--- config.mk ---
export PLATFORM = asap7
export DESIGN_NAME = toggle_port_bridge_flat
export DESIGN_NICKNAME = d
export VERILOG_FILES = /design/src/rtl/toggle_port_bridge_if.sv /design/src/rtl/toggle_port_bridge.sv /design/src/flat_wrapper.sv
export SDC_FILE = /design/constraint.sdc
export NUM_CORES = 1
export LEC_CHECK = 0
export ABC_AREA = 1
export ABC_CLOCK_PERIOD_IN_PS = 280
export BUFFER_PORTS_ARGS = -buffer_cell BUFx2_ASAP7_75t_R
export CAP_MARGIN = 25
export CORE_UTILIZATION = 55
export CORNER = BC
export DETAILED_ROUTE_END_ITERATION = 10
export HOLD_SLACK_MARGIN = 10.0
export PLACE_DENSITY = 0.81
export SLEW_MARGIN = 20
export SYNTH_ARGS = -nofsm -noshare
export SYNTH_HDL_FRONTEND = slang
export SYNTH_SLANG_ARGS = --single-unit
--- constraint.sdc ---
# times in ps, capacitances in fF
create_clock -name clk -period 280 [get_ports clk]
set_clock_uncertainty 15 [all_clocks]
set_input_delay 28 -clock clk [delete_from_list [all_inputs] [get_ports clk]]
set_output_delay 28 -clock clk [all_outputs]
set_load 5 [all_outputs]
--- src/rtl/toggle_port_bridge_if.sv ---
// rtl/toggle_port_bridge_if.sv - toggle-handshake master port plus held-strobe memory controller port
interface toggle_port_bridge_if #(
  parameter int addrwidth = 16,
  parameter int datawidth = 16
);
  logic [addrwidth:1]   port_a;
  logic [datawidth-1:0] port_q;
  logic                 port_we;
  logic                 port_rd_req;
  logic                 port_rd_ack;
  logic                 port_wr_req;
  logic                 port_wr_ack;
  logic [datawidth-1:0] port_d;

  logic [addrwidth:1]   mem_addr;
  logic [datawidth-1:0] mem_wdata;
  logic                 mem_wr;
  logic                 mem_req;
  logic                 mem_ack;
  logic [datawidth-1:0] mem_rdata;

  // master: test master and memory controller side; slave: the bridge
  modport master (
    output port_a, port_q, port_we, port_rd_req, port_wr_req, mem_ack, mem_rdata,
    input  port_rd_ack, port_wr_ack, port_d, mem_addr, mem_wdata, mem_wr, mem_req
  );
  modport slave (
    input  port_a, port_q, port_we, port_rd_req, port_wr_req, mem_ack, mem_rdata,
    output port_rd_ack, port_wr_ack, port_d, mem_addr, mem_wdata, mem_wr, mem_req
  );
endinterface

--- src/rtl/toggle_port_bridge.sv ---
// rtl/toggle_port_bridge.sv - toggle request port to held-strobe memory controller bridge with watchdog
module toggle_port_bridge #(
  parameter int addrwidth = 16,
  parameter int datawidth = 16,
  parameter int timeout   = 255
) (
  input  logic                 clk,
  input  logic                 reset_n,
  toggle_port_bridge_if.slave  bus,
  output logic                 timeout_err,
  output logic [15:0]          timeout_count
);

  typedef enum logic [1:0] {IDLE, ISSUE, DONE} state_t;

  localparam logic [15:0] WD_LAST   = 16'(timeout - 1);
  localparam logic [15:0] COUNT_MAX = 16'hFFFF;

  state_t               state, state_nxt;
  logic [15:0]          watchdog;
  logic                 rd_ack, wr_ack;
  logic [datawidth-1:0] rd_data;
  logic [addrwidth:1]   addr;
  logic [datawidth-1:0] wdata;
  logic                 wr, req;
  logic                 rd_pend, wr_pend, expired;

  assign bus.port_rd_ack = rd_ack;
  assign bus.port_wr_ack = wr_ack;
  assign bus.port_d      = rd_data;
  assign bus.mem_addr    = addr;
  assign bus.mem_wdata   = wdata;
  assign bus.mem_wr      = wr;
  assign bus.mem_req     = req;

  always_comb begin
    rd_pend   = bus.port_rd_req ^ rd_ack;
    wr_pend   = bus.port_wr_req ^ wr_ack;
    // watchdog counts completed ISSUE cycles, so this is the timeout-th cycle of mem_req
    expired   = (watchdog == WD_LAST);
    state_nxt = state;
    case (state)
      IDLE:    if (wr_pend || rd_pend) state_nxt = ISSUE;
      ISSUE:   if (bus.mem_ack || expired) state_nxt = DONE;
      DONE:    state_nxt = IDLE;
      default: state_nxt = IDLE;
    endcase
  end

  always_ff @(posedge clk or negedge reset_n) begin
    if (!reset_n) state <= IDLE;
    else          state <= state_nxt;
  end

  always_ff @(posedge clk or negedge reset_n) begin
    if (!reset_n) begin
      rd_ack        <= 1'b0;
      wr_ack        <= 1'b0;
      rd_data       <= '0;
      addr          <= '0;
      wdata         <= '0;
      wr            <= 1'b0;
      req           <= 1'b0;
      watchdog      <= '0;
      timeout_err   <= 1'b0;
      timeout_count <= '0;
    end else begin
      timeout_err <= 1'b0;
      case (state)
        IDLE: begin
          if (wr_pend) begin
            addr     <= bus.port_a;
            wdata    <= bus.port_q;
            wr       <= 1'b1;
            req      <= 1'b1;
            watchdog <= '0;
          end else if (rd_pend) begin
            addr     <= bus.port_a;
            wr       <= 1'b0;
            req      <= 1'b1;
            watchdog <= '0;
          end
        end
        ISSUE: begin
          // a late mem_ack coinciding with expiry still completes normally
          if (bus.mem_ack) begin
            req <= 1'b0;
            if (!wr) rd_data <= bus.mem_rdata;
          end else if (expired) begin
            req         <= 1'b0;
            timeout_err <= 1'b1;
            if (!wr) rd_data <= '1;
            if (timeout_count != COUNT_MAX) timeout_count <= timeout_count + 16'd1;
          end else begin
            watchdog <= watchdog + 16'd1;
          end
        end
        DONE: begin
          if (wr) wr_ack <= ~wr_ack;
          else    rd_ack <= ~rd_ack;
        end
        default: ;
      endcase
    end
  end

endmodule

--- src/flat_wrapper.sv ---
// flat-port wrapper written by rule: the top's interface ports become plain ports
module toggle_port_bridge_flat 
#(
  parameter int addrwidth = 16,
  parameter int datawidth = 16,
  parameter int timeout   = 255
)
  (clk, reset_n, timeout_err, timeout_count, bus_port_a, bus_port_q, bus_port_we, bus_port_rd_req, bus_port_wr_req, bus_mem_ack, bus_mem_rdata, bus_port_rd_ack, bus_port_wr_ack, bus_port_d, bus_mem_addr, bus_mem_wdata, bus_mem_wr, bus_mem_req);
  toggle_port_bridge_if #(.addrwidth(addrwidth), .datawidth(datawidth)) bus_i ();
  input  logic clk;
  input  logic reset_n;
  output logic timeout_err;
  output logic [15:0] timeout_count;
  input wire logic [$bits(bus_i.port_a)-1:0] bus_port_a;
  input wire logic [$bits(bus_i.port_q)-1:0] bus_port_q;
  input wire logic [$bits(bus_i.port_we)-1:0] bus_port_we;
  input wire logic [$bits(bus_i.port_rd_req)-1:0] bus_port_rd_req;
  input wire logic [$bits(bus_i.port_wr_req)-1:0] bus_port_wr_req;
  input wire logic [$bits(bus_i.mem_ack)-1:0] bus_mem_ack;
  input wire logic [$bits(bus_i.mem_rdata)-1:0] bus_mem_rdata;
  output wire logic [$bits(bus_i.port_rd_ack)-1:0] bus_port_rd_ack;
  output wire logic [$bits(bus_i.port_wr_ack)-1:0] bus_port_wr_ack;
  output wire logic [$bits(bus_i.port_d)-1:0] bus_port_d;
  output wire logic [$bits(bus_i.mem_addr)-1:0] bus_mem_addr;
  output wire logic [$bits(bus_i.mem_wdata)-1:0] bus_mem_wdata;
  output wire logic [$bits(bus_i.mem_wr)-1:0] bus_mem_wr;
  output wire logic [$bits(bus_i.mem_req)-1:0] bus_mem_req;
  assign bus_i.port_a = bus_port_a;
  assign bus_i.port_q = bus_port_q;
  assign bus_i.port_we = bus_port_we;
  assign bus_i.port_rd_req = bus_port_rd_req;
  assign bus_i.port_wr_req = bus_port_wr_req;
  assign bus_i.mem_ack = bus_mem_ack;
  assign bus_i.mem_rdata = bus_mem_rdata;
  assign bus_port_rd_ack = bus_i.port_rd_ack;
  assign bus_port_wr_ack = bus_i.port_wr_ack;
  assign bus_port_d = bus_i.port_d;
  assign bus_mem_addr = bus_i.mem_addr;
  assign bus_mem_wdata = bus_i.mem_wdata;
  assign bus_mem_wr = bus_i.mem_wr;
  assign bus_mem_req = bus_i.mem_req;
  toggle_port_bridge #(.addrwidth(addrwidth), .datawidth(datawidth), .timeout(timeout)) u_core (.clk(clk), .reset_n(reset_n), .bus(bus_i), .timeout_err(timeout_err), .timeout_count(timeout_count));
endmodule
[After elaboration in Yosys (flattened, before gate mapping)]
Index checks and enable logic that the tools add are counted.
Word-level totals
  word-level logic and storage cells: 68
  register bits after elaboration: 87
  input port bits: 54
  output and inout bits: 69
Operators by class
  add/sub/neg operators: 2
  bitwise logic cells: 6
  equal/unequal tests: 10
  reductions and logical operators: 15
  mux-type cells: 24
Operator list (count)
  $mux 16: 10
  $add 16x1->16 const B: 2
  $pmux 16 s2: 1
  $eq 16x8->1 const B: 1
  $ne 16x16->1 const B: 1
  $reduce_and 2->1: 5
  $mux 1: 9
  $reduce_and 4->1: 2
  $reduce_and 3->1: 2
  $reduce_bool 2->1: 3
  $mux 2: 2
  $ne 2x1->1 const B: 2
  $ne 2x2->1 const B: 2
  $not 1->1: 4
  $pmux 2 s2: 1
  $ne 3x1->1 const B: 1
  $ne 3x2->1 const B: 1
  $eq 2x1->1 const B: 1
  $eq 2x2->1 const B: 1
  $logic_not 2->1: 1
  $logic_or 1x1->1: 2
  $pmux 1 s2: 1
  $xor 1x1->1: 2

[Logic depth before layout (Yosys ltp)]
Gate-level depths: netlist of the first run.
  word-level depth: 4
  gate-level depth with buffers: 10
  gate-level depth less buffers: 9

[Worst setup path after synthesis of the first run]
Ideal clock, no wire load.
  path kind: register to register
  start point: register u_core.watchdog[0]
  end point: register u_core.watchdog[5]
  arrival: 192.4 ps
  slack: 57.1 ps
  data required time: 249.5 ps
  cell stages (with the launch flop): 10
  library setup time: 15.5 ps
  cells stage by stage: DFFASRHQNx1 -> INVx2 -> NOR2x1 -> AND2x2 -> NAND2x2 -> OAI21x1 -> NAND2x2 -> BUFx12f -> NAND2x2 -> OAI21x1
On the way
  word-level cells in the longest chain between the ends: 4
Ends and longest elaborated chain
  start, declared: RTL line toggle_port_bridge.sv:20  | logic [15:0] watchdog;
  start signal, assigned: RTL line toggle_port_bridge.sv:95  | watchdog <= watchdog + 16'd1;
  $add 16x1->16: RTL line toggle_port_bridge.sv:95
  $mux 16: RTL line toggle_port_bridge.sv:89  | end else if (expired) begin
  $mux 16: RTL line toggle_port_bridge.sv:86  | if (bus.mem_ack) begin
  $pmux 16 s2: RTL line toggle_port_bridge.sv:69  | case (state)
Several ways; a longest one is shown, not always the timed one. The select of a mux whose other input is x is not followed.
A chain may end at the register's enable or synchronous reset.

[Worst setup path in the final report of the first run]
  start point: register u_core.timeout_count[0]
  end point: register u_core.timeout_count[0]
On the way
  word-level cells in the longest chain between the ends: 2
Ends and longest elaborated chain
  start, declared: RTL line toggle_port_bridge.sv:11  | output logic [15:0] timeout_count
  start signal, assigned: RTL line toggle_port_bridge.sv:93  | if (timeout_count != COUNT_MAX) timeout_count <= timeout_count + 16'd1;
  parallel branches: the longest is 2 deep, another holds $add 16x1->16
Parallel ways; which one is timed is not known.

==> reports/metrics.yaml, run 1 <==
crit_chain: "NOR2x1 > NAND3x2 > NOR3x1 > NAND2x2 > NAND2x2 > XOR2x2"
drt_pre_antenna_iters: 3
gp_congestion: 0.5803
m2_length_um: 520
viasPerCell: 6.011
grt_pass1_wl_um: 2743
avgSynthCellArea_um2: 0.1395
rsz0062_at_grt: "no"
port_buffers: 121
synth.most_common_cell: "INVx1"
setup_viol_count_final: 0
p_sw_frac: 0.4476
tns_ps: 0
synth_ff_type: "DFFASRHQNx1"
clk_pin_slew_ps: 19
ys_types: 31
cts-buffers-inserted: 9
min_path_type: "in -> reg"
wl_um: 1691
maxSlewViolCount: 0
powerDensity_mw_per_mm2: 22830
hpwl_um: 1071
die_h_um: 13.55
crit_path_top_delay_cell: "DFFASRHQNx1"
grt_max_degree: 45
status: "completed"
critPathBufInv: 0
die_area_um2: 183.6
layout.nets: 949
core_um2: 130.4
fmax_mhz: 3971
ys_ff_latch: 87
fin_crit_ps: 251.9
ioPinCount: 123
synth-warning-count: 1
async_flop_share: 1.000
cp_data_arrival_time_ps: 274
path_common_cell: "NAND2x2"
crit_family: "simple AND/OR/NAND/NOR gates"
drive_above_1_share: 0.4260
leakagePower_uw: 0.05093
synthCells: 526
synth_top_area_share: 0.4495
initial_core_util: 0.5625
stdcell_area_um2: 100.6
route.detailed.drc: 0
dr.max_layer_used: "M5"
place_area_um2: 87.09
max_stage_delay_ps: 55
internal-power_uw: 1269
rows: 42
wl_m3_um: 919
syn2layout_area_growth_pct: 37.18
ir_worst_vdd_mv: 8.986
p_comb_frac: 0.564
yosysTopAreaCell: "DFFASRHQNx1"
clk_latency_ps: 49
synth_top_cells_by_count: "INVx1 (106), DFFASRHQNx1 (87), NAND2x1 (50)"
postCtsResizedCells: 0
crit_fanout: 14
clockBufferDepth: 2
grt_usage: 0.1170
finalHoldViolCount: 0
cts_tree: "built"
vias: 5909
grt_pass1_vias: 5850
antenna_cells: 0
crit_path_end_kind: "flip-flop"
dieWidth_um: 13.55
slew_headroom: 0.6459
switching_power_uw: 1028
clkPwrFrac: 0.131
syn_area_um2: 73.37
gr-total-overflow: 0
worst-setup-path-type: "reg -> reg"
wl_per_cell_um: 1.720
required_ps: 303
cap_violations: 0
wl_m4_um: 167
yosys-top-cells-area: "DFFASRHQNx1 (45%), INVx1 (6.3%), NAND2x1 (6.0%)"
tightestPinTransition_ps: 113.3
root_buffer: "BUFx4"
clock-sinks: 87
p_seq_frac: 0.304
h-tree-depth: 3
cp-start-kind: "flip-flop"
synth-seq-area-share: 0.4495
antenna_left: 0
initialDrtViolationCount: 116
fin_crit_sh: 0.8995
## metrics by stage
| stage | util | cells | worst slack, ps | hold slack [ps] | power [uW] |
|---|---|---|---|---|---|
| after floorplan | - | 612 | 57.09 | -3.904 | 1625 |
| after global placement | 0.6677 | 806 | 33.49 | 23.28 | 1820 |
| after detailed placement | 0.6677 | 806 | 30.55 | 23.61 | 1840 |
| after CTS | 0.7711 | 982 | 29.17 | 10.03 | 2276 |
| after global routing | 0.7716 | 983 | 19.99 | 10.32 | 2364 |
| final | 0.7716 | 983 | 28.15 | 12.19 | 2297 |
## power by group through the flow
stage | clock, uW | combinational [uW] | sequential [uW]
6_report | 302 | 1300 | 699
5_1_grt | 318 | 1340 | 706
4_1_cts | 303 | 1280 | 697
3_5_place_dp | 0 | 1130 | 710
3_3_place_gp | 0 | 1110 | 706
2_1_floorplan | 0 | 940 | 685
## tightest hold or removal path: stages
cell	delay, ps
BUFx2	10
BUFx2	12
BUFx2	12
AO21x1	14
BUFx2	12
## cell families (layout without fill, tap and decap cells)
family                    Yosys count  after routing  synth area share
AOI/OAI and AO/OA                  95             95            0.1393
xor gates and xnor gates           19             19           0.04153
buffers and inverters             133            420           0.09857
DFF                                87             87            0.4495
other                               1             87         0.0005962
and+or+nand+nor                   191            191            0.2705
## final cells by class
type | count | area, um2
Sequential cell | 87 | 32.98
Inverter | 112 | 4.986
Timing Repair Buffer | 293 | 21.56
Fill cell | 551 | 29.79
Multi-Input combinational cell | 305 | 33.11
Clock inverter | 3 | 0.2916
Tap cell | 84 | 2.449
Clock buffer | 12 | 1.458
Tie cell | 87 | 3.805
## timing repair
item / 4_1_cts / 5_1_grt
hold buffers: 161 / 1
endpoints found under the hold margin: 74 / 1
setup buffers: 0 / 0
## final timing paths
kind                                                          start                                  end  slack, ps  depth (start not counted)
worst max register to register  u_core.timeout_count[0]$_DFFE_PN0P_  u_core.timeout_count[0]$_DFFE_PN0P_         28                          6
worst max-delay path            u_core.timeout_count[0]$_DFFE_PN0P_  u_core.timeout_count[0]$_DFFE_PN0P_         28                          6
worst min-delay path                                 bus_port_a[13]  u_core.bus.mem_addr[14]$_DFFE_PN0P_         12                          5
worst min register to register     u_core.bus.port_d[5]$_DFFE_PN0P_     u_core.bus.port_d[5]$_DFFE_PN0P_         24                          1
min in group asynchronous                                   reset_n       u_core.watchdog[1]$_DFFE_PN0P_         15                          5
max in group asynchronous                                   reset_n  u_core.timeout_count[0]$_DFFE_PN0P_        209                          5
## flip-flops by register name, indices dropped and copies added (netlist names)
signal,flops
u_core.bus.port_d,16
u_core.bus.mem_addr,16
u_core.bus.mem_wr,1
u_core.timeout_count,16
u_core.watchdog,16
u_core.timeout_err,1
u_core.bus.port_rd_ack,1
u_core.bus.mem_req,1
u_core.bus.port_wr_ack,1
u_core.bus.mem_wdata,16
u_core.state,2
## layer usage
metal | vias to the layer above | global-route usage
M1 | 2290 | -
M5 | 0 | 0.04201
M7 | - | 0
M6 | 0 | 0
M2 | 3130 | 0.2349
M3 | 397 | 0.2618
M4 | 92 | 0.03025
## placed cells by master (no fill, tap or decap), types with 3 or more instances in the layout
cell / n
BUFx3: 9
OA21x2: 3
INVx2: 6
NOR3x1: 5
NAND2x1: 50
NOR2x2: 7
OR4x1: 4
AO21x1: 35
INVx1: 106
DFFASRHQNx1: 87
AND4x1: 19
XOR2x2: 18
BUFx4: 9
TIEHIx1: 87
AND3x1: 29
BUFx2: 284
AOI21x1: 31
NAND2x2: 10
NAND3x1: 13
OAI21x1: 23
AND2x2: 25
NOR2x1: 25
No activity file was read; power rests on OpenSTA's default activity.
==> run 2, diff against run 1 <==
Settings changed: CORE_ASPECT_RATIO from default to 0.75.
==> run 2 against run 1 <==
  * Power is 1.1% higher
  * Combinational power about the same
  * Highest routed layer unchanged
  * Die area increased by 0.27%
  * Fmax down 5.2%
  * Design area is 0.41% lower
  * Critical endpoint is now u_core.bus.mem_addr[2]$_DFFE_PN0P_
==> reports/metrics.yaml, run 2 (synthesis gave the netlist of run 1 again) <==
clock-sinks: 87  # unchanged
drive_above_1_share: 0.4241  # was 0.4260
grt_max_degree: 32  # was 45
layout.nets: 945  # was 949
cp_data_arrival_time_ps: 287  # was 274 ps
min_path_type: "in -> reg"  # unchanged
grt_usage: 0.1229  # was 0.1170
crit_fanout: 17  # was 14
slew_headroom: 0.6142  # was 0.6459
layout_common_cells: "BUFx2 (280), INVx1 (106), DFFASRHQNx1 (87), TIEHIx1 (87), NAND2x1 (50)"  # was BUFx2 (284), INVx1 (106), DFFASRHQNx1 (87), TIEHIx1 (87), NAND2x1 (50)
gp_congestion: 0.5526  # was 0.5803
crit_path_end_kind: "flip-flop"  # unchanged
top_usage_layer: "M3"  # unchanged
grt_pass1_wl_um: 2926  # was 2743 um
grt_pass1_vias: 6048  # was 5850
maxSlewViolCount: 0  # unchanged
rsz0062_at_grt: "no"  # unchanged
clockBufferDepth: 2  # unchanged
setup_viol_count_final: 0  # unchanged
p_total_uw: 2323  # was 2297 uW
cap_violations: 0  # unchanged
clk_pin_slew_ps: 22  # was 19 ps
initial_core_util: 0.5682  # was 0.5625
status: "completed"  # unchanged
route.detailed.drc: 0  # unchanged
die_h_um: 12.00  # was 13.55 um
port_buffers: 121  # unchanged
wl_um: 1808  # was 1691 um
cp-start-kind: "flip-flop"  # unchanged
root_buffer: "BUFx4"  # unchanged
tightestPinTransition_ps: 123.5  # was 113.3 ps
postCtsResizedCells: 0  # unchanged
dieWidth_um: 15.34  # was 13.55 um
m2_usage: 0.2604  # was 0.2349
cts_tree: "built"  # unchanged
fin_crit_sh: 0.9489  # was 0.8995
drt_pre_antenna_iters: 4  # was 3
fin_hold_ws_ps: 12.17  # was 12.19 ps
antenna_cells: 0  # unchanged
final_common_cell: "BUFx2"  # unchanged
fmax_mhz: 3764  # was 3971 MHz
h-tree-depth: 3  # unchanged
die_area_um2: 184.1  # was 183.6 um2
antenna_left: 0  # unchanged
cts-buffers-inserted: 9  # unchanged
finalHoldViolCount: 0  # unchanged
m3_usage: 0.2632  # was 0.2618
powerDensity_mw_per_mm2: 23180  # was 22830 mW/mm2
clk_latency_ps: 49  # about the same
required_ps: 302  # was 303 ps
vias: 6141  # was 5909
initialDrtViolationCount: 136  # was 116
ioPinCount: 123  # unchanged
wl_per_cell_um: 1.868  # was 1.720 um
syn2layout_area_growth_pct: 36.62  # was 37.18%
gr-total-overflow: 0  # unchanged
tns_ps: 0  # unchanged
leakagePower_uw: 0.05069  # was 0.05093 uW
fin_crit_ps: 265.7  # was 251.9 ps
ir_worst_vdd_mv: 8.318  # was 8.986 mV
core_um2: 129.1  # was 130.4 um2
viasPerCell: 6.344  # was 6.011
rows: 36  # was 42
worst-setup-path-type: "reg -> reg"  # unchanged
gr-usage-m4: 0.04221  # was 0.03025
hpwl_um: 1066  # was 1071 um
[run 2: cell types whose count changed in the layout (fill, tap and decap cells not counted), sizes merged]
cell and change:
BUF -5, INV +1, CKINVDC +1
[run 2: metrics by stage]
stage,utilization,instance area (um2),std cells,setup WS [ps]
finish,0.7763,100.2,968,14.32
global route,0.7763,100.2,968,9.722
CTS,0.7763,100.2,968,21.81
detailed placement,0.6711,86.65,793,35.50
global placement,0.6711,86.65,793,38.28
floorplan,-,77.13,612,57.09
[run 2: layout make-up]
class	count	area [um2]
repair buffers	289	21.26
multi-input cells	305	33.11
clock inverters	5	0.6707
well taps	72	2.100
clock buffers	11	1.327
inverters	112	4.986
fillers	529	28.88
flip-flops and latches	87	32.98
tie cells	87	3.805
[run 2: report_power, final]
part | switching (uW) | leakage (uW) | internal (uW) | total, uW
registers | 102 | 0.00971 | 602 | 704
clock network | 180 | 0.00142 | 130 | 311
logic | 782 | 0.0396 | 527 | 1310
[run 2: timing repair]
action / in CTS / in global routing
setup buffers: 0 / 0
endpoints found under the hold margin: 79 / 0
hold buffers: 159 / 0
setup endpoints to repair: 0 / 0
[run 2: worst max-delay path: stages, from the launching register on]
cell and delay, ps:
DFFASRHQNx1 48, XNOR2x2 47, NAND2x2 37, INVx2 14, NOR2x2 17, BUFx3 27
AND2x2 19, AO21x1 12, BUFx2 13
[run 2: path summary, 6_finish.rpt]
kind / from / end / slack (ps) / cells after the start
setup / recovery: u_core.bus.port_wr_ack$_DFFE_PN0P_ / u_core.bus.mem_addr[2]$_DFFE_PN0P_ / 14 / 8
hold / removal: bus_port_a[15] / u_core.bus.mem_addr[16]$_DFFE_PN0P_ / 12 / 5
setup reg to reg: u_core.bus.port_wr_ack$_DFFE_PN0P_ / u_core.bus.mem_addr[2]$_DFFE_PN0P_ / 14 / 8
hold reg to reg: u_core.bus.port_d[8]$_DFFE_PN0P_ / u_core.bus.port_d[8]$_DFFE_PN0P_ / 24 / 1
max in group asynchronous: reset_n / u_core.timeout_count[15]$_DFFE_PN0P_ / 185 / 5
min in group asynchronous: reset_n / u_core.watchdog[3]$_DFFE_PN0P_ / 15 / 5
[run 2: routing by layer]
metal | vias up | wire length [um]
M7 | - | 0
M6 | 0 | 0
M5 | 0 | 74
M2 | 3248 | 558
M3 | 517 | 942
M1 | 2283 | -
M4 | 93 | 233
==> run 3, diff against run 2 <==
Settings changed: RECOVER_POWER from default to 100.
==> run 3 against run 2 <==
  * First-iteration DRC count is 2.9% higher
  * Fmax about the same
  * Cell count did not move
  * Via count increased by 0.73%
  * Critical path type unchanged
  * Clock-buffer cell count is the same
  * Global-route usage unchanged
  * Sequential share of layout area up 0.13 points
  * Clock power about the same
==> reports/metrics.yaml, run 3 (synthesis gave the netlist of run 1 again) <==
status: "completed"  # unchanged
antenna_cells: 0  # unchanged
tightestPinTransition_ps: 145.2  # was 123.5 ps
crit_fanout: 17  # unchanged
clockBufferDepth: 2  # unchanged
fmax_mhz: 3763  # was 3764 MHz
h-tree-depth: 3  # unchanged
stdcell_area_um2: 99.83  # was 100.2 um2
route.detailed.drc: 0  # unchanged
fin_crit_sh: 0.9490  # was 0.9489
slew_headroom: 0.5464  # was 0.6142
drive_above_1_share: 0.4208  # was 0.4241
grt_max_degree: 32  # unchanged
multi_input_area_um2: 32.86  # was 33.11 um2
final_common_cell: "BUFx2"  # unchanged
syn2layout_area_growth_pct: 36.07  # was 36.62%
dieWidth_um: 15.34  # unchanged
cap_violations: 0  # unchanged
worst-setup-path-type: "reg -> reg"  # unchanged
max_stage_delay_ps: 48  # about the same
maxSlewViolCount: 0  # unchanged
top_usage_layer: "M3"  # unchanged
clk_pin_slew_ps: 22  # about the same
antenna_left: 0  # unchanged
postCtsResizedCells: 0  # unchanged
setup_slack_ps: 14.29  # was 14.32 ps
min_path_type: "in -> reg"  # unchanged
port_buffers: 121  # unchanged
critPathLaunch: "u_core.bus.port_wr_ack$_DFFE_PN0P_"  # unchanged
tns_ps: 0  # unchanged
gr-total-overflow: 0  # unchanged
place_area_um2: 86.65  # unchanged
cp_data_arrival_time_ps: 287  # about the same
m2_usage: 0.2604  # unchanged
die_area_um2: 184.1  # unchanged
crit_path_top_delay_cell: "DFFASRHQNx1"  # unchanged
powerDensity_mw_per_mm2: 23170  # was 23180 mW/mm2
rsz0062_at_grt: "no"  # unchanged
layout_common_cells: "BUFx2 (287), INVx1 (106), DFFASRHQNx1 (87), TIEHIx1 (87), NAND2x1 (52)"  # was BUFx2 (280), INVx1 (106), DFFASRHQNx1 (87), TIEHIx1 (87), NAND2x1 (50)
critPathBufInv: 3  # unchanged
hp-start: "bus_port_a[15]"  # unchanged
viasPerCell: 6.390  # was 6.344
cp-start-kind: "flip-flop"  # unchanged
required_ps: 301  # was 302 ps
fin_hold_ws_ps: 12.32  # was 12.17 ps
grt_pass1_vias: 6048  # unchanged
place_ws_ps: 35.50  # unchanged
ir_worst_vdd_mv: 8.240  # was 8.318 mV
final_core_util: 0.7731  # was 0.7763
fin_crit_ps: 265.7  # about the same
m3_usage: 0.2632  # unchanged
hpwl_um: 1066  # unchanged
grt_usage: 0.1229  # unchanged
reg2reg_from: "u_core.bus.port_wr_ack$_DFFE_PN0P_"  # unchanged
core_um2: 129.1  # unchanged
setup_viol_count_final: 0  # unchanged
gr-usage-m4: 0.04221  # unchanged
leakagePower_uw: 0.05016  # was 0.05069 uW
clk_latency_ps: 49  # about the same
clock-sinks: 87  # unchanged
rows: 36  # unchanged
wl_per_cell_um: 1.868  # unchanged
initial_core_util: 0.5682  # unchanged
cts_tree: "built"  # unchanged
initialDrtViolationCount: 140  # was 136
gp_congestion: 0.5526  # unchanged
wl_um: 1808  # unchanged
root_buffer: "BUFx4"  # unchanged
drt_pre_antenna_iters: 4  # unchanged
die_h_um: 12.00  # unchanged
layout.nets: 945  # unchanged
grt_pass1_wl_um: 2926  # unchanged
regArea_um2: 32.98  # unchanged
crit_family: "simple AND/OR/NAND/NOR gates"  # unchanged
vias: 6186  # was 6141
crit_chain: "XNOR2x2 > NAND2x2 > INVx2 > NOR2x2 > BUFx3 > AND2x2 > AO21x1 > BUFx2"  # unchanged
ioPinCount: 123  # unchanged
cts-buffers-inserted: 9  # unchanged
post-cts-setup-buffers: 0  # unchanged
crit_path_end_kind: "flip-flop"  # unchanged
finalHoldViolCount: 0  # unchanged
fill_cells: 539  # was 529
## run 3: per-stage QoR
step	total power [uW]	instances
after floorplan	1625	612
after global placement	1822	793
after detailed placement	1835	793
after CTS	2275	968
after global routing	2372	968
final	2313	968
## run 3: final timing paths
path                                                              to  slack [ps]  cells past startpoint
worst min register to register      u_core.bus.port_d[8]$_DFFE_PN0P_          25                      1
min in group asynchronous        u_core.bus.mem_wdata[1]$_DFFE_PN0P_          23                      5
worst max register to register    u_core.bus.mem_addr[2]$_DFFE_PN0P_          14                      8
max in group asynchronous       u_core.timeout_count[15]$_DFFE_PN0P_         185                      5
worst min-delay path             u_core.bus.mem_addr[16]$_DFFE_PN0P_          12                      5
worst max-delay path              u_core.bus.mem_addr[2]$_DFFE_PN0P_          14                      8
## run 3: cell type report
class / count / area share
Multi-Input combinational cell: 305 / 0.3292
Sequential cell: 87 / 0.3304
Clock buffer: 11 / 0.01329
Timing Repair Buffer: 289 / 0.2113
Tap cell: 72 / 0.02103
Tie cell: 87 / 0.03812
Inverter: 112 / 0.04995
Clock inverter: 5 / 0.006718
## run 3: what timing repair did
item                       4_1_cts  5_1_grt
setup endpoints to repair        0        0
hold buffers                   159        0
hold endpoints to repair        79        0
## run 3: routing by layer
layer / part of all wire / wire, um / vias up
M1: - / - / 2284
M2: 0.30 / 551 / 3309
M3: 0.52 / 947 / 498
M4: 0.13 / 233 / 95
M5: 0.041 / 75 / 0
M6: 0 / 0 / 0
M7: 0 / 0 / -
## run 3: report_power, final
group | switching [uW] | internal (uW)
Clock | 181 | 130
Combinational | 778 | 521
Sequential | 100 | 602
Total | 1060 | 1250
## run 3: worst reg2reg max path: cells and delay by family (launching register included)
kind | cells | stage delay [ps]
xor+xnor | 1 | 47
simple gates | 3 | 78
flops | 1 | 48
buf+inv | 3 | 54
compound gates | 1 | 12
